This run uses the ASAP7 PDK with modified .lib files. The gates' delay, capacitance and power values were changed, so the results differ from those of the original ASAP7. The other PDK files (.lef, .gds, wire RC) are unchanged.

[config.mk]
export PLATFORM = asap7
export DESIGN_NAME = convolution_mac
export DESIGN_NICKNAME = d
export VERILOG_FILES = /design/src/rtl/convolution_mac.sv
export SDC_FILE = /design/constraint.sdc
export NUM_CORES = 1
export LEC_CHECK = 0
export ABC_AREA = 0
export BUFFER_PORTS_ARGS = -buffer_cell BUFx4_ASAP7_75t_R
export CAP_MARGIN = 20
export CORE_ASPECT_RATIO = 1.4
export CORE_UTILIZATION = 40
export CORNER = TC
export DETAILED_ROUTE_END_ITERATION = 8
export PLACE_DENSITY = 0.62
export SLEW_MARGIN = 0
export SYNTH_ARGS = -nofsm -noshare
export SYNTH_HDL_FRONTEND = slang
export SYNTH_SLANG_ARGS = --single-unit
export TC_NLDM_LIB_FILES = /design/modified/asap7sc7p5t_AO_RVT_TT_nldm_211120.lib /design/modified/asap7sc7p5t_INVBUF_RVT_TT_nldm_220122.lib /design/modified/asap7sc7p5t_OA_RVT_TT_nldm_211120.lib /design/modified/asap7sc7p5t_SIMPLE_RVT_TT_nldm_211120.lib /design/modified/asap7sc7p5t_SEQ_RVT_TT_nldm_220123.lib
[constraint.sdc]
# times in ps, capacitances in fF
create_clock -name i_clk -period 550 [get_ports i_clk]
set_input_delay 0 -clock i_clk [delete_from_list [all_inputs] [get_ports i_clk]]
set_output_delay 0 -clock i_clk [all_outputs]
set_load 5 [all_outputs]
[src/rtl/convolution_mac.sv]
// rtl/convolution_mac.sv - signed saturating multiply-accumulate PE (optional o_sat via CONVOLUTION_MAC_SATFLAG_EN)
module convolution_mac #(
  parameter int I_X    = 8,
  parameter int I_W    = 8,
  parameter int I_PSUM = 16,
  parameter int O_SAT  = 16
) (
  input  logic                     i_clk,
  input  logic                     i_rst,
  input  logic signed [I_X-1:0]    i_x,
  input  logic signed [I_W-1:0]    i_w,
  input  logic signed [I_PSUM-1:0] i_psum,
  output logic signed [O_SAT-1:0]  o_psum
`ifdef CONVOLUTION_MAC_SATFLAG_EN
  ,
  output logic                     o_sat
`endif
);

  localparam int P_W = I_X + I_W;
  localparam int M_A = (O_SAT > P_W) ? O_SAT : P_W;
  localparam int M_B = (M_A > I_PSUM) ? M_A : I_PSUM;
  // Two guard bits: adding three in-range operands can never overflow.
  localparam int S_W = M_B + 2;

  localparam logic signed [S_W-1:0] SAT_MAX = {{(S_W-O_SAT+1){1'b0}}, {(O_SAT-1){1'b1}}};
  localparam logic signed [S_W-1:0] SAT_MIN = {{(S_W-O_SAT+1){1'b1}}, {(O_SAT-1){1'b0}}};

  logic signed [P_W-1:0]    x_ext, w_ext, prod;
  logic signed [I_PSUM-1:0] ps_r;
  logic signed [O_SAT-1:0]  acc, acc_next;
  logic signed [S_W-1:0]    acc_ext, prod_ext, ps_ext, sum;

  // Operand extension to full product width so the multiply keeps every bit.
  always_comb begin
    x_ext = {{I_W{i_x[I_X-1]}}, i_x};
    w_ext = {{I_X{i_w[I_W-1]}}, i_w};
  end

  // Stage 1: register the full-width product and the incoming partial sum.
  always_ff @(posedge i_clk or posedge i_rst) begin
    if (i_rst) begin
      prod <= '0;
      ps_r <= '0;
    end else begin
      prod <= x_ext * w_ext;
      ps_r <= i_psum;
    end
  end

  // Wide sum and clamp to the signed output range.
  always_comb begin
    acc_ext  = {{(S_W-O_SAT){acc[O_SAT-1]}}, acc};
    prod_ext = {{(S_W-P_W){prod[P_W-1]}}, prod};
    ps_ext   = {{(S_W-I_PSUM){ps_r[I_PSUM-1]}}, ps_r};
    sum      = acc_ext + prod_ext + ps_ext;
    acc_next = sum[O_SAT-1:0];
    if (sum > SAT_MAX) begin
      acc_next = SAT_MAX[O_SAT-1:0];
    end else if (sum < SAT_MIN) begin
      acc_next = SAT_MIN[O_SAT-1:0];
    end
  end

  // Stage 2: accumulator register, which is also the output.
  always_ff @(posedge i_clk or posedge i_rst) begin
    if (i_rst) begin
      acc <= '0;
    end else begin
      acc <= acc_next;
    end
  end

  assign o_psum = acc;

`ifdef CONVOLUTION_MAC_SATFLAG_EN
  logic clamp;
  assign clamp = (sum > SAT_MAX) || (sum < SAT_MIN);

  // Flag cycles where the accumulator update was clamped.
  always_ff @(posedge i_clk or posedge i_rst) begin
    if (i_rst) begin
      o_sat <= 1'b0;
    end else begin
      o_sat <= clamp;
    end
  end
`endif

endmodule

[asap7_excerpts/config.mk]
# Some lines of asap7/config.mk
# A value set with ?= is a default, which the design's own settings replace.
export DONT_USE_CELLS          = *x1p*_ASAP7* *xp*_ASAP7*
export DONT_USE_CELLS          += SDF* ICG*
export PLACE_DENSITY ?= 0.60
export MIN_ROUTING_LAYER       ?= M2
export MIN_CLK_ROUTING_LAYER   ?= M4
export MAX_ROUTING_LAYER       ?= M7
[asap7_excerpts/tech.lef]
# Some lines of asap7/lef/asap7_tech_1x_201209.lef
LAYER M2
  TYPE ROUTING ;
  DIRECTION HORIZONTAL ;
  WIDTH 0.018 ;
  PITCH 0.045 0.036 ;
END M2
LAYER M3
  TYPE ROUTING ;
  DIRECTION VERTICAL ;
  PITCH 0.036 ;
  WIDTH 0.018 ;
END M3
LAYER M4
  TYPE ROUTING ;
  DIRECTION HORIZONTAL ;
  PITCH 0.048 ;
  WIDTH 0.024 ;
END M4
LAYER M5
  TYPE ROUTING ;
  DIRECTION VERTICAL ;
  PITCH 0.048 ;
  WIDTH 0.024 ;
END M5
LAYER M6
  TYPE ROUTING ;
  DIRECTION HORIZONTAL ;
  PITCH 0.064 ;
  WIDTH 0.032 ;
END M6
LAYER M7
  TYPE ROUTING ;
  DIRECTION VERTICAL ;
  PITCH 0.064 ;
  WIDTH 0.032 ;
  TYPE ROUTING ;
  DIRECTION VERTICAL ;
END M7
# Some lines of asap7/lef/asap7sc7p5t_28_R_1x_220121a.lef
SITE asap7sc7p5t
  CLASS CORE ;
  SIZE 0.054 BY 0.270 ;
END asap7sc7p5t
[asap7_excerpts/setRC.tcl]
# Some lines of asap7/setRC.tcl
# Resistance in kohm and capacitance in fF, per um of wire. Final timing uses extracted values instead.
set_layer_rc -layer M2 -resistance 4.62311E-02 -capacitance 1.84542E-01
set_layer_rc -layer M3 -resistance 3.63251E-02 -capacitance 1.53955E-01
set_layer_rc -layer M4 -resistance 2.03083E-02 -capacitance 1.89434E-01
set_layer_rc -layer M5 -resistance 1.93005E-02 -capacitance 1.71593E-01
set_layer_rc -layer M6 -resistance 1.18619E-02 -capacitance 1.76146E-01
set_layer_rc -layer M7 -resistance 1.25311E-02 -capacitance 1.47030E-01
set_wire_rc -signal -resistance 3.23151E-02 -capacitance 1.73323E-01
set_wire_rc -clock -resistance 5.13971E-02 -capacitance 1.44549E-01
[asap7_excerpts/modified/cells.lib]
/* Modified .lib (not the original ASAP7 values) */
/* Excerpt of the modified library that the flow read. It holds, for a selection of cell families,
   the type with the most instances after synthesis of run 1. Some cells of the worst setup path
   after synthesis of run 1 are included. Some of that path's arcs have their delay table, with only
   the index points near the path's slews and loads. Where several tables fit an arc's edges, the
   slowest sets its delay; tables that set no delay on this path are left out. The other tables are
   samples, cut to their first index points. All files have the units and conditions of the first.
   Other cells, attributes and tables are omitted. */
/* /design/modified/asap7sc7p5t_AO_RVT_TT_nldm_211120.lib (modified) */
library (asap7sc7p5t_AO_RVT_TT_nldm_211120) {
  delay_model : table_lookup;
  capacitive_load_unit (1,ff);
  leakage_power_unit : "1pW";
  time_unit : "1ps";
  voltage_unit : "1V";
  input_threshold_pct_fall : 50;
  input_threshold_pct_rise : 50;
  nom_voltage : 0.7;
  output_threshold_pct_fall : 50;
  output_threshold_pct_rise : 50;
  slew_lower_threshold_pct_fall : 10;
  slew_lower_threshold_pct_rise : 10;
  slew_upper_threshold_pct_fall : 90;
  slew_upper_threshold_pct_rise : 90;
  lu_table_template (delay_template_7x7_x1) {
    variable_1 : input_net_transition;
    variable_2 : total_output_net_capacitance;
  }
  cell (AO211x2_ASAP7_75t_R) {
    area : 0.23328;
    pin (Y) {
      direction : output;
      function : "(A1 * A2) + (B) + (C)";
      timing () {
        related_pin : "A2";
        timing_sense : positive_unate;
        timing_type : combinational;
        cell_fall (delay_template_7x7_x1) {
          index_1 ("10, 20, 40");
          index_2 ("1.44, 2.88");
          values ( \
            "21.4551, 24.4017", \
            "23.3152, 26.2572", \
            "26.3433, 29.3324" \
          );
        }
      }
    }
    pin (A1) {
      direction : input;
      capacitance : 0.940838;
      rise_capacitance : 0.925314;
      fall_capacitance : 0.940838;
    }
    pin (A2) {
      direction : input;
      capacitance : 0.886486;
      rise_capacitance : 0.878585;
      fall_capacitance : 0.886486;
    }
    pin (B) {
      direction : input;
      capacitance : 0.852939;
      rise_capacitance : 0.838693;
      fall_capacitance : 0.852939;
    }
    pin (C) {
      direction : input;
      capacitance : 0.894264;
      rise_capacitance : 0.894264;
      fall_capacitance : 0.892368;
    }
  }
  cell (AO21x1_ASAP7_75t_R) {
    area : 0.08748;
    leakage_power () {
      value : 111.626;
    }
    pin (Y) {
      direction : output;
      function : "(A1 * A2) + (B)";
    }
    pin (A1) {
      direction : input;
      capacitance : 0.578266;
      rise_capacitance : 0.578266;
      fall_capacitance : 0.569378;
    }
    pin (A2) {
      direction : input;
      capacitance : 0.592821;
      rise_capacitance : 0.592821;
      fall_capacitance : 0.592394;
    }
    pin (B) {
      direction : input;
      capacitance : 0.593566;
      rise_capacitance : 0.58709;
      fall_capacitance : 0.593566;
    }
  }
}
/* /design/modified/asap7sc7p5t_INVBUF_RVT_TT_nldm_220122.lib (modified) */
library (asap7sc7p5t_INVBUF_RVT_TT_nldm_211120) {
  lu_table_template (delay_template_7x7_x1) {
    variable_1 : input_net_transition;
    variable_2 : total_output_net_capacitance;
  }
  cell (BUFx2_ASAP7_75t_R) {
    area : 0.0729;
    leakage_power () {
      value : 110.505;
    }
    pin (Y) {
      direction : output;
      function : "A";
    }
    pin (A) {
      direction : input;
      capacitance : 0.507565;
      rise_capacitance : 0.507565;
      fall_capacitance : 0.507518;
    }
  }
  cell (BUFx3_ASAP7_75t_R) {
    area : 0.08748;
    pin (Y) {
      direction : output;
      function : "A";
      timing () {
        related_pin : "A";
        timing_sense : positive_unate;
        timing_type : combinational;
        cell_rise (delay_template_7x7_x1) {
          index_1 ("10, 20, 40");
          index_2 ("5.76, 11.52");
          values ( \
            "16.8425, 22.4407", \
            "19.1423, 24.6805", \
            "22.9539, 28.5619" \
          );
        }
      }
    }
    pin (A) {
      direction : input;
      capacitance : 0.59811;
      rise_capacitance : 0.59811;
      fall_capacitance : 0.598088;
    }
  }
  cell (INVx1_ASAP7_75t_R) {
    area : 0.04374;
    leakage_power () {
      value : 48.0893;
    }
    pin (Y) {
      direction : output;
      function : "!A";
      timing () {
        related_pin : "A";
        timing_sense : negative_unate;
        timing_type : combinational;
        cell_fall (delay_template_7x7_x1) {
          index_1 ("10, 20, 40, 80");
          index_2 ("0.72, 1.44, 2.88, 5.76");
          values ( \
            "6.09329, 8.02608, 11.7211, 19.0779", \
            "7.98382, 10.5657, 14.5373, 21.8806", \
            "10.4825, 14.0799, 19.4207, 27.6887", \
            "13.7124, 18.7371, 26.2253, 37.2426" \
          );
        }
      }
    }
    pin (A) {
      direction : input;
      capacitance : 0.781109;
      rise_capacitance : 0.781109;
      fall_capacitance : 0.780755;
    }
  }
}
/* /design/modified/asap7sc7p5t_OA_RVT_TT_nldm_211120.lib (modified) */
library (asap7sc7p5t_OA_RVT_TT_nldm_211120) {
  lu_table_template (delay_template_7x7_x1) {
    variable_1 : input_net_transition;
    variable_2 : total_output_net_capacitance;
  }
  cell (OA21x2_ASAP7_75t_R) {
    area : 0.10206;
    leakage_power () {
      value : 192.048;
    }
    pin (Y) {
      direction : output;
      function : "(A1 * B) + (A2 * B)";
      timing () {
        related_pin : "B";
        timing_sense : positive_unate;
        timing_type : combinational;
        when : "(A1 * !A2)";
        cell_fall (delay_template_7x7_x1) {
          index_1 ("5, 10");
          index_2 ("1.44, 2.88, 5.76");
          values ( \
            "15.3871, 18.1059, 22.7959", \
            "17.0262, 19.7425, 24.4314" \
          );
        }
      }
    }
    pin (A1) {
      direction : input;
      capacitance : 0.715542;
      rise_capacitance : 0.705817;
      fall_capacitance : 0.715542;
    }
    pin (A2) {
      direction : input;
      capacitance : 0.754509;
      rise_capacitance : 0.753262;
      fall_capacitance : 0.754509;
    }
    pin (B) {
      direction : input;
      capacitance : 0.738724;
      rise_capacitance : 0.738724;
      fall_capacitance : 0.728993;
    }
  }
}
/* /design/modified/asap7sc7p5t_SIMPLE_RVT_TT_nldm_211120.lib (modified) */
library (asap7sc7p5t_SIMPLE_RVT_TT_nldm_211120) {
  lu_table_template (delay_template_7x7_x1) {
    variable_1 : input_net_transition;
    variable_2 : total_output_net_capacitance;
  }
  power_lut_template (power_template_7x7_x1) {
    variable_1 : input_transition_time;
    variable_2 : total_output_net_capacitance;
  }
  cell (AND2x2_ASAP7_75t_R) {
    area : 0.08748;
    leakage_power () {
      value : 160.271;
    }
    pin (Y) {
      direction : output;
      function : "(A * B)";
      timing () {
        related_pin : "A";
        timing_sense : positive_unate;
        timing_type : combinational;
        cell_rise (delay_template_7x7_x1) {
          index_1 ("5, 10");
          index_2 ("1.44, 2.88, 5.76");
          values ( \
            "16.8746, 19.9862, 25.3924", \
            "17.9264, 21.0287, 26.4557" \
          );
        }
      }
    }
    pin (A) {
      direction : input;
      capacitance : 0.575158;
      rise_capacitance : 0.575158;
      fall_capacitance : 0.559423;
    }
    pin (B) {
      direction : input;
      capacitance : 0.626323;
      rise_capacitance : 0.62597;
      fall_capacitance : 0.626323;
    }
  }
  cell (FAx1_ASAP7_75t_R) {
    area : 0.20412;
    leakage_power () {
      value : 146.41;
    }
    pin (CON) {
      direction : output;
      function : "(!A * !B) + (!A * !CI) + (!B * !CI)";
      internal_power () {
        related_pin : "CI";
        when : "(!A * B)";
        rise_power (power_template_7x7_x1) {
          index_1 ("5, 10, 20");
          index_2 ("0.72, 1.44");
          values ( \
            "0.168527, 0.169182", \
            "0.167335, 0.167911", \
            "0.163698, 0.165445" \
          );
        }
      }
    }
    pin (SN) {
      direction : output;
      function : "(A * B * !CI) + (A * !B * CI) + (!A * B * CI) + (!A * !B * !CI)";
      timing () {
        related_pin : "A";
        timing_sense : non_unate;
        timing_type : combinational;
        cell_fall (delay_template_7x7_x1) {
          index_1 ("40, 80");
          index_2 ("2.88, 5.76, 11.52");
          values ( \
            "61.7723, 99.4952, 174.669", \
            "68.8721, 106.823, 182.214" \
          );
        }
      }
    }
    pin (A) {
      direction : input;
      capacitance : 1.93658;
      rise_capacitance : 1.93269;
      fall_capacitance : 1.93658;
    }
    pin (B) {
      direction : input;
      capacitance : 2.11651;
      rise_capacitance : 2.11561;
      fall_capacitance : 2.11651;
    }
    pin (CI) {
      direction : input;
      capacitance : 1.58413;
      rise_capacitance : 1.58184;
      fall_capacitance : 1.58413;
    }
  }
  cell (NAND2x1_ASAP7_75t_R) {
    area : 0.08748;
    leakage_power () {
      value : 69.339;
    }
    pin (Y) {
      direction : output;
      function : "(!A) + (!B)";
      timing () {
        related_pin : "A";
        timing_sense : negative_unate;
        timing_type : combinational;
        cell_rise (delay_template_7x7_x1) {
          index_1 ("5, 10");
          index_2 ("0.72, 1.44, 2.88");
          values ( \
            "7.78283, 10.006, 14.3421", \
            "9.06937, 11.3655, 15.6871" \
          );
        }
      }
    }
    pin (A) {
      direction : input;
      capacitance : 1.36645;
      rise_capacitance : 1.36645;
      fall_capacitance : 1.31648;
    }
    pin (B) {
      direction : input;
      capacitance : 1.36666;
      rise_capacitance : 1.3646;
      fall_capacitance : 1.36666;
    }
  }
  cell (NOR2x1_ASAP7_75t_R) {
    area : 0.08748;
    leakage_power () {
      value : 98.4754;
    }
    pin (Y) {
      direction : output;
      function : "(!A * !B)";
      timing () {
        related_pin : "A";
        timing_sense : negative_unate;
        timing_type : combinational;
        cell_rise (delay_template_7x7_x1) {
          index_1 ("5, 10");
          index_2 ("0.72, 1.44");
          values ( \
            "6.07748, 7.91469", \
            "7.06208, 8.91379" \
          );
        }
      }
    }
    pin (A) {
      direction : input;
      capacitance : 1.22166;
      rise_capacitance : 1.17577;
      fall_capacitance : 1.22166;
    }
    pin (B) {
      direction : input;
      capacitance : 1.24096;
      rise_capacitance : 1.24096;
      fall_capacitance : 1.23795;
    }
  }
  cell (OR2x2_ASAP7_75t_R) {
    area : 0.08748;
    leakage_power () {
      value : 153.19;
    }
    pin (Y) {
      direction : output;
      function : "(A) + (B)";
      timing () {
        related_pin : "B";
        timing_sense : positive_unate;
        timing_type : combinational;
        cell_fall (delay_template_7x7_x1) {
          index_1 ("5, 10");
          index_2 ("1.44, 2.88");
          values ( \
            "13.8715, 15.9699", \
            "14.7002, 16.7887" \
          );
        }
      }
    }
    pin (A) {
      direction : input;
      capacitance : 0.511784;
      rise_capacitance : 0.500413;
      fall_capacitance : 0.511784;
    }
    pin (B) {
      direction : input;
      capacitance : 0.525972;
      rise_capacitance : 0.525972;
      fall_capacitance : 0.524755;
    }
  }
  cell (TIEHIx1_ASAP7_75t_R) {
    area : 0.04374;
    leakage_power () {
      value : 1.12235;
    }
    pin (H) {
      direction : output;
      function : "1";
    }
  }
  cell (XNOR2x1_ASAP7_75t_R) {
    area : 0.17496;
    pin (Y) {
      direction : output;
      function : "(A * B) + (!A * !B)";
      timing () {
        related_pin : "B";
        timing_sense : negative_unate;
        timing_type : combinational;
        when : "!A";
        cell_rise (delay_template_7x7_x1) {
          index_1 ("5, 10, 20, 40");
          index_2 ("1.44, 2.88, 5.76");
          values ( \
            "7.4312, 10.665, 17.048", \
            "8.22413, 11.4714, 17.8636", \
            "9.74626, 12.9921, 19.4163", \
            "12.1169, 15.8617, 22.4333" \
          );
        }
      }
    }
    pin (A) {
      direction : input;
      capacitance : 1.7171;
      rise_capacitance : 1.67959;
      fall_capacitance : 1.7171;
    }
    pin (B) {
      direction : input;
      capacitance : 1.71348;
      rise_capacitance : 1.70115;
      fall_capacitance : 1.71348;
    }
  }
  cell (XNOR2x2_ASAP7_75t_R) {
    area : 0.16038;
    leakage_power () {
      value : 229.441;
    }
    pin (Y) {
      direction : output;
      function : "(A * B) + (!A * !B)";
      internal_power () {
        related_pin : "B";
        when : "!A";
        rise_power (power_template_7x7_x1) {
          index_1 ("5, 10");
          index_2 ("1.44, 2.88, 5.76");
          values ( \
            "0.337887, 0.343295, 0.348609", \
            "0.335155, 0.340339, 0.345459" \
          );
        }
      }
    }
    pin (A) {
      direction : input;
      capacitance : 1.0991;
      rise_capacitance : 1.09428;
      fall_capacitance : 1.0991;
    }
    pin (B) {
      direction : input;
      capacitance : 1.06259;
      rise_capacitance : 1.06259;
      fall_capacitance : 0.94442;
    }
  }
}
/* /design/modified/asap7sc7p5t_SEQ_RVT_TT_nldm_220123.lib (modified) */
library (asap7sc7p5t_SEQ_RVT_TT_nldm_220123) {
  lu_table_template (delay_template_7x7) {
    variable_1 : input_net_transition;
    variable_2 : total_output_net_capacitance;
  }
  power_lut_template (passive_power_template_7x1) {
    variable_1 : input_transition_time;
  }
  cell (DFFASRHQNx1_ASAP7_75t_R) {
    area : 0.37908;
    leakage_power () {
      value : 366.465;
    }
    pin (QN) {
      direction : output;
      function : "IQN";
      timing () {
        related_pin : "CLK";
        timing_sense : non_unate;
        timing_type : rising_edge;
        cell_fall (delay_template_7x7) {
          index_1 ("5, 10, 20");
          index_2 ("0.72, 1.44");
          values ( \
            "28.2508, 31.3918", \
            "29.175, 32.3233", \
            "30.988, 34.1371" \
          );
        }
      }
    }
    pin (CLK) {
      direction : input;
      capacitance : 0.536963;
      rise_capacitance : 0.536963;
      fall_capacitance : 0.534871;
      internal_power () {
        when : "(!D * !RESETN * !SETN * !QN)";
        rise_power (passive_power_template_7x1) {
          index_1 ("5, 10, 20");
          values ( \
            "0.18691, 0.184876, 0.18146" \
          );
        }
      }
    }
    pin (D) {
      direction : input;
      capacitance : 0.651548;
      rise_capacitance : 0.651548;
      fall_capacitance : 0.648156;
    }
    pin (RESETN) {
      direction : input;
      capacitance : 0.858156;
      rise_capacitance : 0.858156;
      fall_capacitance : 0.855296;
    }
    pin (SETN) {
      direction : input;
      capacitance : 1.25216;
      rise_capacitance : 1.2496;
      fall_capacitance : 1.25216;
    }
    ff (IQN,IQNN) {
      clear : "!SETN";
      clocked_on : "CLK";
      next_state : "!D";
      preset : "!RESETN";
    }
  }
}
Results with the modified .lib:
# Yosys cells after proc, flatten, opt, wreduce, memory -nomap -nowiden
# Index checks and enable logic that the tools add are counted.
# op_classes
n_lt_le_gt_ge	2
muxes	2
n_addsub	2
n_mul	1
# op_table
op	count
$mux 16	2
$add 17x16->18	1
$gt 18x16->1 const B	1
$lt 18x16->1 const B	1
$add 16x16->17	1
$mul 8x8->16	1
# word_totals
wordCells	10
register_bits	48
inputBits	34

# Logic depth before layout (Yosys ltp)
# Gate-level depths: netlist of run 1.
# logic_depth
ltp_word	5
mapped_depth	21

# Least setup slack after synthesis of run 1
# Ideal clock, no wire load.
# synth_timing
path_type	reg-to-reg
start	register acc[2], in the netlist o_psum[2]
end	register acc[7], in the netlist o_psum[7]
setup_ps	10.1
stages_incl_launch_ff	20
slack_ps	82.7
required_time_ps	539.9
arrival_ps	457.2
cell_sequence	DFFASRHQNx1 > INVx1 > FAx1 > FAx1 > INVx1 > MAJx2 > OR2x2 > OA21x2 > MAJx2 > MAJx2 > FAx1 > INVx1 > MAJx2 > AO211x2 > AO21x1 > AO22x2 > XNOR2x1 > AO21x1 > BUFx3 > OA21x2
# synth_via
elab_chain_cells	5
elab_cells_between_ends	6
classes_between	2 x add/sub; 2 x order compare; 2 x mux
# synth_lines
element	line	source
start, declared	31	logic signed [O_SAT-1:0] acc, acc_next;
start signal, assigned	70	acc <= acc_next;
$add 16x16->17 (*)	56	sum = acc_ext + prod_ext + ps_ext;
$add 17x16->18 (*)	56	
$lt 18x16->1	60	end else if (sum < SAT_MIN) begin
$mux 16	60	
$mux 16 (*)	58	if (sum > SAT_MAX) begin
via acc_next[7]	31	
# Mark *: on every way through the listed nets, which the timed path passes. The rest lies on a longest branch.

# Worst setup path in the final report of run 1
# layout_timing
start	register acc[2], in the netlist o_psum[2]
end	register acc[13], in the netlist o_psum[13]
# Same word-level chain as after synthesis.

# Cells and area after synthesis of run 1, for the excerpt's cell types
# synth_cells_by_type
lib_cell	count	total_area_um2
INVx1	129	5.642
AND2x2	68	5.949
FAx1	63	12.860
DFFASRHQNx1	48	18.196
XNOR2x2	45	7.217
BUFx2	25	1.822
OA21x2	24	2.449
NAND2x1	20	1.750
OR2x2	11	0.962
AO21x1	10	0.875
NOR2x1	9	0.787
XNOR2x1	2	0.350
AO211x2	1	0.233
BUFx3	1	0.087
TIEHIx1	1	0.044
other types (18)	99	13.166
total	556	72.390

# Cell delays on the worst setup path before layout of run 1
# Ideal clock, no wire load.
# synth_launch
path_type	reg-to-reg
launch_clk_at_ps	0.0
# synth_path_arcs
lib_cell	pins	edge_in_out	input_slew_ps	load_fF	cell_delay_ps	t_out_ps
DFFASRHQNx1	CLK -> QN	rise -> fall	0.0	0.78	27.6	27.6
INVx1	A -> Y	fall -> rise	11.7	6.93	26.9	54.5
FAx1	A -> SN	rise -> fall	49.5	3.31	69.1	123.6
FAx1	B -> CON	fall -> rise	51.6	1.84	30.8	154.4
INVx1	A -> Y	rise -> fall	40.4	1.02	12.0	166.4
MAJx2	C -> Y	fall -> fall	13.0	1.28	20.4	186.9
OR2x2	B -> Y	fall -> fall	8.7	0.73	13.5	200.3
OA21x2	B -> Y	fall -> fall	5.4	1.80	16.2	216.5
MAJx2	C -> Y	fall -> fall	12.4	1.02	19.9	236.4
MAJx2	C -> Y	fall -> fall	8.2	1.58	19.9	256.3
FAx1	CI -> CON	fall -> rise	9.6	0.78	14.3	270.6
INVx1	A -> Y	rise -> fall	31.0	2.11	14.7	285.3
MAJx2	C -> Y	fall -> fall	16.7	2.23	22.8	308.2
AO211x2	A2 -> Y	fall -> fall	11.0	1.13	21.0	329.2
AO21x1	A1 -> Y	fall -> fall	8.2	1.77	21.1	350.3
AO22x2	B2 -> Y	fall -> fall	14.1	1.71	24.4	374.7
XNOR2x1	B -> Y	fall -> rise	11.0	4.04	14.2	388.9
AO21x1	A2 -> Y	rise -> rise	23.9	2.72	26.1	415.0
BUFx3	A -> Y	rise -> rise	23.8	7.39	21.4	436.4
OA21x2	B -> Y	rise -> rise	18.4	0.65	20.8	457.2
# synth_capture
arrival_ps	457.2
required_time_ps	539.9
slack_ps	82.7

Results with the modified .lib:
==> summary.md, run 1 <==
| Metric | Value |
|---|---|
| Area Overhead vs Synth | 20.3% |
| Place WS | 49.7 ps |
| GR Util M3 | 0.158 |
| Distinct cell type count after synthesis | 33 |
| Worst flop-to-flop path startpoint | o_psum[2] |
| Cell Pwr Density | 15200 nW/um2 |
| Final setup margin | 48.0 ps |
| IR drop worst, VDD | 5.29 mV |
| # rows | 58 |
| Clock share of power | 0.064 |
| Initial Util | 0.408 |
| Critical Path AT | 534 ps |
| Worst Path Buf+Inv | 3 |
| Syn_area_per_cell | 0.130 um2 |
| CTS tree | done |
| Worst reg-to-reg path cell count | 18 |
| Net Sw Frac | 0.502 |
| Worst hold stages | 3 |
| Worst hold path type | in2reg |
| PortBufs | 49 |
| Drt total wl | 1.15 mm |
| Diodes inserted | 0 |
| Crit Path Class | reg2reg |
| Min-Delay Startpoint | i_w[1] |
| Cell Area, Synth | 72.4 um2 |
| Final period util | 0.913 |
| Worst reg2reg path endpoint | o_psum[13] |
| Worst-Skew Late Latency | 43 ps |
| Commonest non-fill, non-tap cell in the layout | INVx1 |
| Share of cells above drive strength 1 | 0.487 |
| Async set or reset register ratio after synthesis | 1.00 |
| Die Y | 17.9 um |
| Nets@finish | 798 |
| Postcts setup bufs | 0 |
| Status | finished clean |
| Gr usage total | 0.0636 |
| Final setup fails | 0 |
| Crit path max-delay cell type | FAx1 |
| CP Max Fanout | 13 |
| Ports | 50 |
| Worst Hold End | prod[1] |
| Final hold vios | 0 |
| Area of the multi-input gates | 46.5 um2 |
| CP endpoint kind | flop |
| Rel. slew slack | 0.415 |
| Post-route cell area | 87.1 um2 |
| Final antenna-violating net count | 0 |
| Number of CTS-inserted buffers | 5 |
| Total clock sinks | 48 |
| Die area | 240 um2 |
| Total congestion overflow | 0 |
| CP required | 582 ps |
| Combinational group share of total power | 0.835 |
| Placed Area | 80.8 um2 |
| Core footprint | 178 um2 |
| Slowest stage delay, CP | 66 ps |
| P_sw | 0.663 mW |
| F_max | 1990 MHz |
| Die span in x | 13.4 um |
| CP Launch Type | flop |
| Top FF cell, synth | DFFASRHQNx1 |
| Critical path cell sequence | INVx1 > FAx1 > FAx1 > INVx1 > MAJx2 > OR2x2 > OA21x2 > MAJx2 > MAJx2 > FAx1 > INVx1 > MAJx2 > AO211x2 > AO21x1 > AO22x2 > XNOR2x1 > AO21x1 > OA31x2 |
| First-pass GRT wire length | 2.04 mm |
| Worst Tran Pin Value | 187 ps |
| FF/Latch Area | 18.2 um2 |
| Commonest non-fill, non-tap cells in the layout | 128 x INVx1, 69 x BUFx2, 68 x AND2x2, 63 x FAx1, 54 x BUFx4 |
| Htree depth | 2 |
| Post-layout min period | 502 ps |
| Clk slew on worst S/H paths | 23 ps |
| M4 GRT Util | 0.00851 |
| Maximum number of pins on one net before global-route repair | 49 |
| Flop pwr share | 0.101 |
| Synth Instances | 556 |
| YS warnings | 1 |
| Iter 0 DRT Violations | 95 |
| Wire per inst | 1.41 um |
| Crit path max-delay family | adder cells |
| R2R Setup Slk | 48 ps |
| Clock Skew | 3.80 ps |
| Flops & latches, synth | 48 |
| Detailed-placement wirelength estimate | 976 um |
| Maxcap violations | 0 |
| Sequential area share after synthesis | 0.251 |
| # DRC | 0 |
| Pint | 0.658 mW |
| DR vias | 4505 |
| Via density | 5.51 |
| Layout Utilization | 0.490 |
| TNS Setup | 0 ps |
| RSZ-0062 raised after global routing | false |
| Vias in the first global route | 4737 |
| Max clock buf depth | 2 |
| GRT busiest layer | M3 |
| Worst Setup SP | o_psum[2] |
| 1st-pass router iterations | 2 |
| Slew Limit Fails | 0 |
| GPL Wtd Cong | 0.511 |
| Routing usage on M2 | 0.119 |
| Clock root cell | BUFx4 |
| Most frequent CP cell | MAJx2 |
| Leak pwr | 54.5 nW |
| Fillers | 935 |
==> layout make-up <==
cell class / count / share of cell area
Tie cell: 48 / 0.0241
Multi-Input combinational cell: 351 / 0.533
Clock buffer: 7 / 0.0132
Timing Repair Buffer: 118 / 0.115
Tap cell: 116 / 0.0388
Clock inverter: 1 / 0.00134
Inverter: 129 / 0.0650
Sequential cell: 48 / 0.209
==> metal layers <==
metal  share of wire  wire (um)
M6                 0          0
M5             0.035         40
M7                 0          0
M2              0.32        366
M4             0.040         46
M3              0.61        698
==> stage by stage <==
stage | hold WS (ps) | total power [mW] | cells
after floorplan | -5.60 | 1.15 | 603
after global placement | 10.3 | 1.22 | 741
after detailed placement | 10.4 | 1.24 | 741
after CTS | 1.98 | 1.33 | 818
after global routing | 1.11 | 1.39 | 818
final | 2.29 | 1.32 | 818
==> synthesized netlist by cell type (all sizes together) (2+ instances only) <==
cell         n  share of area
INV        129          0.078
AND2        68          0.082
FA          63           0.18
DFFASRHQN   48           0.25
XNOR2       47           0.10
MAJ         29          0.053
BUF         27          0.028
XOR2        27          0.060
OA21        24          0.034
NAND2       20          0.024
AND3        13          0.016
OR2         11          0.013
AO21        10          0.012
NOR2         9          0.011
OR3          4         0.0048
AOI21        3         0.0048
OA211        3         0.0048
OAI21        3         0.0048
OR4          3         0.0042
AND4         2         0.0028
AO221        2         0.0040
AO22         2         0.0038
OA221        2         0.0064
OA22         2         0.0040
==> registers in the layout, summed over array words and instances (netlist names) <==
name	cells
ps_r	16
prod	16
o_psum	16
==> tightest hold or removal path, cell delays in order <==
cell and delay [ps]:
BUFx4 20, AND2x2 19, XNOR2x2 14
==> power by group through the flow <==
stage | Combinational (mW) | Sequential [mW] | Clock, mW
global route | 1.16 | 0.135 | 0.0887
floorplan | 1.02 | 0.134 | 0
finish | 1.10 | 0.133 | 0.0849
global placement | 1.09 | 0.135 | 0
detailed placement | 1.10 | 0.136 | 0
CTS | 1.11 | 0.133 | 0.0860
==> worst max-delay path by stage <==
| stage | endpoint | slack, ps | depth (start not counted) |
|---|---|---|---|
| detailed placement | o_psum[13] | 50 | 18 |
| CTS | o_psum[13] | 45 | 18 |
| global placement | o_psum[13] | 57 | 18 |
| finish | o_psum[13] | 48 | 18 |
| global route | o_psum[13] | 30 | 18 |
| floorplan | o_psum[7] | 83 | 19 |
==> repair_timing <==
| item | 4_1_cts | 5_1_grt |
|---|---|---|
| endpoints found under the hold margin | 18 | 0 |
| gates resized for setup | 0 | 0 |
| hold buffers | 69 | 0 |
==> kinds of logic after synthesis <==
logic type                 share of synthesized area
buffers and inverters                          0.106
and+or+nand+nor                                0.160
adders and majority gates                      0.230
xor gates and xnor gates                       0.164
AOI/OAI and AO/OA                             0.0874
DFF                                            0.251
other                                       0.000604
Power figures use the tool's default switching activity.
==> run 2, diff against run 1 <==
--- a/config.mk
+++ b/config.mk
@@ -9,10 +9,10 @@
 export BUFFER_PORTS_ARGS = -buffer_cell BUFx4_ASAP7_75t_R
 export CAP_MARGIN = 20
 export CORE_ASPECT_RATIO = 1.4
-export CORE_UTILIZATION = 40
+export CORE_UTILIZATION = 61
 export CORNER = TC
 export DETAILED_ROUTE_END_ITERATION = 8
-export PLACE_DENSITY = 0.62
+export PLACE_DENSITY = 0.86
 export SLEW_MARGIN = 0
 export SYNTH_ARGS = -nofsm -noshare
 export SYNTH_HDL_FRONTEND = slang
Results with the modified .lib:
==> summary.md, run 2 (synthesis results as in run 1) <==
| Metric | Value |
|---|---|
| Routing usage on M2 | 0.178 |
| WHS | 1.17 ps |
| TNS Setup | 0 ps |
| Worst flop-to-flop path startpoint | o_psum[2] |
| Vias in the first global route | 4795 |
| Commonest non-fill, non-tap cells in the layout | 128 x INVx1, 68 x AND2x2, 63 x FAx1, 60 x BUFx2, 54 x BUFx4 |
| Share of cells above drive strength 1 | 0.481 |
| Maxcap violations | 0 |
| R2R Setup Slk | 65 ps |
| Final hold vios | 0 |
| Max clock buf depth | 2 |
| Gr usage total | 0.0952 |
| Status | finished clean |
| Worst-Skew Late Latency | 43 ps |
| Initial Util | 0.621 |
| Ports | 50 |
| Final period util | 0.882 |
| # rows | 47 |
| F_max | 2060 MHz |
| Leak pwr | 53.5 nW |
| GPL Wtd Cong | 0.557 |
| CP Launch Type | flop |
| Area Overhead vs Synth | 18.0% |
| Diodes inserted | 0 |
| DR vias | 4615 |
| Htree depth | 2 |
| Die span in x | 11.2 um |
| Iter 0 DRT Violations | 93 |
| Clk slew on worst S/H paths | 23 ps |
| Finished Layout Cells | 788 |
| Slew Limit Fails | 0 |
| Maximum number of pins on one net before global-route repair | 49 |
| Clock Skew | 4.09 ps |
| Worst reg-to-reg path cell count | 18 |
| Die Y | 14.9 um |
| Final setup fails | 0 |
| Total congestion overflow | 0 |
| Min-Delay Startpoint | i_psum[6] |
| CP endpoint kind | flop |
| Worst reg2reg path endpoint | o_psum[6] |
| Total clock sinks | 48 |
| Number of CTS-inserted buffers | 5 |
| Placed cell count | 720 |
| # DRC | 0 |
| Via density | 5.86 |
| GR Util M3 | 0.233 |
| 1st-pass router iterations | 4 |
| Detailed-placement wirelength estimate | 951 um |
| Pwr Total | 1.32 mW |
| M4 GRT Util | 0.0152 |
| Worst hold path type | in2reg |
| Drt total wl | 1.20 mm |
| CP required | 582 ps |
| Final antenna-violating net count | 0 |
| Commonest non-fill, non-tap cell in the layout | INVx1 |
| PortBufs | 49 |
| Nets@finish | 790 |
| CTS tree | done |
| Wire per inst | 1.53 um |
| Clock root cell | BUFx4 |
| Post-CTS Resized | 0 |
| RSZ-0062 raised after global routing | false |
| Fillers | 574 |
| Worst hold stages | 4 |
| Critical Path AT | 517 ps |
| CP Max Fanout | 12 |
| Worst Tran Pin Value | 189 ps |
| Die area | 167 um2 |
| Cell Pwr Density | 15500 nW/um2 |
| Rel. slew slack | 0.408 |
| Post-layout min period | 485 ps |
| First-pass GRT wire length | 2.11 mm |
| Worst Hold End | ps_r[6] |
| GRT busiest layer | M3 |
| IR drop worst, VDD | 5.90 mV |
| Core footprint | 116 um2 |
| Crit Path Class | reg2reg |
==> run 2: cell count changes in the layout (fill, tap and decap cells not counted), sizes merged <==
cell and delta:
BUF -9, INV +1
==> run 2: routing by layer <==
layer / wire [um] / part of all wire
M2: 349 / 0.29
M3: 735 / 0.61
M4: 78 / 0.065
M5: 38 / 0.032
M6: 0 / 0
M7: 0 / 0
==> run 2: final cells by class <==
type | count | area, um2 | share of cell area
Multi-Input combinational cell | 351 | 46.5 | 0.544
Sequential cell | 48 | 18.2 | 0.213
Timing Repair Buffer | 110 | 9.46 | 0.111
Inverter | 129 | 5.66 | 0.0662
Tap cell | 94 | 2.74 | 0.0321
Tie cell | 48 | 2.10 | 0.0246
Clock buffer | 6 | 0.656 | 0.00768
Clock inverter | 2 | 0.160 | 0.00188
==> run 2: where the power goes <==
group          switching [mW]  internal [mW]  leakage [nW]
clock network          0.0377         0.0233         0.818
registers              0.0160          0.118          10.8
logic                   0.622          0.503          41.9
==> run 2: worst max-delay path, stage by stage, from the launching register on <==
cell         delay (ps)
DFFASRHQNx1          32
INVx1                13
FAx1                 69
FAx1                 38
INVx1                13
MAJx2                21
OR2x2                14
OA21x2               17
MAJx2                21
MAJx2                20
FAx1                 15
INVx1                17
MAJx2                24
AO211x2              22
AO21x1               22
AO22x2               25
XNOR2x1              16
OA21x2               44
OA21x2               29
==> run 2: worst max path at each step <==
stage / startpoint / end / slack [ps] / cells after the start
final: o_psum[2] / o_psum[6] / 65 / 18
after detailed placement: o_psum[2] / o_psum[1] / 74 / 18
after CTS: o_psum[2] / o_psum[1] / 70 / 18
after global routing: o_psum[2] / o_psum[6] / 53 / 18
after floorplan: o_psum[2] / o_psum[7] / 83 / 19
after global placement: o_psum[2] / o_psum[4] / 85 / 18
==> run 2: through the flow <==
stage	setup slack [ps]	area, um2	util
after detailed placement	73.6	80.2	0.689
after CTS	70.4	85.2	0.731
final	64.6	85.4	0.733
after floorplan	82.7	74.4	-
after global placement	84.7	80.2	0.689
after global routing	53.4	85.4	0.733
==> run 2: what timing repair did <==
| action | in CTS | in global routing |
|---|---|---|
| hold endpoints to repair | 18 | 3 |
| setup buffers | 0 | 0 |
| hold buffers | 57 | 3 |
==> run 3, diff against run 2 <==
==> constraint.sdc (replaced) <==
# times in ps, capacitances in fF
create_clock -name i_clk -period 550 [get_ports i_clk]
set_input_delay 110 -clock i_clk [delete_from_list [all_inputs] [get_ports i_clk]]
set_output_delay 110 -clock i_clk [all_outputs]
set_load 5 [all_outputs]
Results with the modified .lib:
==> summary.md, run 3 (synthesis results as in run 1) <==
| Metric | Value |
|---|---|
| Detailed-placement wirelength estimate | 942 um |
| Place WS | -13.1 ps |
| Die Y | 14.9 um |
| CTS tree | done |
| Iter 0 DRT Violations | 92 |
| Vias in the first global route | 4468 |
| Crit Path Class | in2reg |
| Clock share of power | 0.062 |
| Worst Tran Pin Value | 186 ps |
| Worst-Skew Late Latency | 43 ps |
| CP endpoint kind | flop |
| Ports | 50 |
| Cell Pwr Density | 16100 nW/um2 |
| Net Sw Frac | 0.498 |
| Crit path max-delay cell type | FAx1 |
| Layout Utilization | 0.709 |
| Number of CTS-inserted buffers | 5 |
| Clock Skew | 3.92 ps |
| TNS Setup | 0 ps |
| Maximum number of pins on one net before global-route repair | 49 |
| Clk slew on worst S/H paths | 22 ps |
| Die span in x | 11.2 um |
| Crit path max-delay family | adder cells |
| Postcts setup bufs | 0 |
| Pwr Total | 1.33 mW |
| Post-layout min period | 521 ps |
| Drt total wl | 1.04 mm |
| Leak pwr | 51.9 nW |
| Total clock sinks | 48 |
| PortBufs | 49 |
| First-pass GRT wire length | 1.90 mm |
| Post-CTS Resized | 0 |
| Core footprint | 116 um2 |
| Rel. slew slack | 0.420 |
| Placed Area | 81.4 um2 |
| CP required | 581 ps |
| Commonest non-fill, non-tap cells in the layout | 128 x INVx1, 68 x AND2x2, 63 x FAx1, 54 x BUFx4 |
| Final hold vios | 0 |
| Fillers | 599 |
| # rows | 47 |
| Status | finished clean |
| Most frequent CP cell | MAJx2 |
| Critical path cell sequence | BUFx4 > AND2x2 > FAx1 > INVx1 > FAx1 > INVx1 > FAx1 > INVx1 > FAx1 > AND2x2 > MAJx2 > OR2x2 > MAJx2 > MAJx2 > MAJx2 > MAJx2 > XNOR2x2 |
| Slowest stage delay, CP | 87 ps |
| Final antenna-violating net count | 0 |
| Gr usage total | 0.0842 |
| CP Launch Type | primary input |
| Pint | 0.667 mW |
| WHS | 65.8 ps |
| Htree depth | 2 |
| Share of cells above drive strength 1 | 0.444 |
| Wire per inst | 1.40 um |
| Total congestion overflow | 0 |
| Worst hold path type | reg2reg |
| F_max | 1920 MHz |
| Placed cell count | 733 |
| CP Max Fanout | 8 |
| P_sw | 0.662 mW |
| Max clock buf depth | 2 |
| Die area | 167 um2 |
| RSZ-0062 raised after global routing | false |
| Initial Util | 0.621 |
| GPL Wtd Cong | 0.536 |
| Maxcap violations | 0 |
| Final period util | 0.948 |
| IR drop worst, VDD | 8.61 mV |
| Final setup margin | 28.6 ps |
| DR vias | 4318 |
| Via density | 5.83 |
| Flop pwr share | 0.100 |
| Area Overhead vs Synth | 14.2% |
| # hold bufs at CTS | 0 |
| # DRC | 0 |
| Worst Path Buf+Inv | 4 |
| Diodes inserted | 0 |
| Commonest non-fill, non-tap cell in the layout | INVx1 |
| Clock root cell | BUFx4 |
| Post-route cell area | 82.6 um2 |
| Slew Limit Fails | 0 |
| 1st-pass router iterations | 3 |
| Final setup fails | 0 |
| Finished Layout Cells | 741 |
| Critical Path AT | 553 ps |
| Nets@finish | 743 |
| Combinational group share of total power | 0.837 |
run 3: final timing paths:
kind	startpoint	endpoint	slack, ps	depth (start not counted)
worst min register to register	ps_r[0]	o_psum[0]	66	4
max in group asynchronous	i_rst	prod[4]	390	2
min in group asynchronous	i_rst	ps_r[11]	122	2
worst max register to register	o_psum[2]	o_psum[4]	64	18
worst max-delay path	i_w[3]	prod[14]	29	17
worst min-delay path	ps_r[0]	o_psum[0]	66	4
run 3: power groups by stage:
stage	clock, mW	combinational [mW]	sequential [mW]
floorplan	0	1.02	0.134
CTS	0.0838	1.12	0.134
detailed placement	0	1.12	0.136
global placement	0	1.10	0.135
finish	0.0827	1.11	0.134
global route	0.0864	1.17	0.135
run 3: worst reg2reg max path, stage by stage (launching register included):
cell,delay (ps)
DFFASRHQNx1,32
INVx1,15
FAx1,67
FAx1,37
INVx1,13
MAJx2,21
OR2x2,14
OA21x2,17
MAJx2,20
MAJx2,20
FAx1,16
INVx1,17
MAJx2,24
AO211x2,22
AO21x1,23
AO22x2,26
XNOR2x1,16
OA21x2,44
OA21x2,33
run 3: layout make-up:
type | instances | area [um2] | share of cell area
inverter | 129 | 5.66 | 0.0685
tap | 94 | 2.74 | 0.0332
tie | 48 | 2.10 | 0.0254
timing repair buffer | 63 | 6.23 | 0.0753
clock buffer | 7 | 1.15 | 0.0139
clock inverter | 1 | 0.117 | 0.00141
sequential | 48 | 18.2 | 0.220
multi-input combinational | 351 | 46.5 | 0.562
run 3: routing by layer:
metal	routed length, um	vias to the layer above	track usage
M7	0	-	0
M6	0	0	0
M2	311	2481	0.161
M3	626	163	0.200
M5	38	0	0.0267
M4	63	27	0.0164
M1	-	1647	-
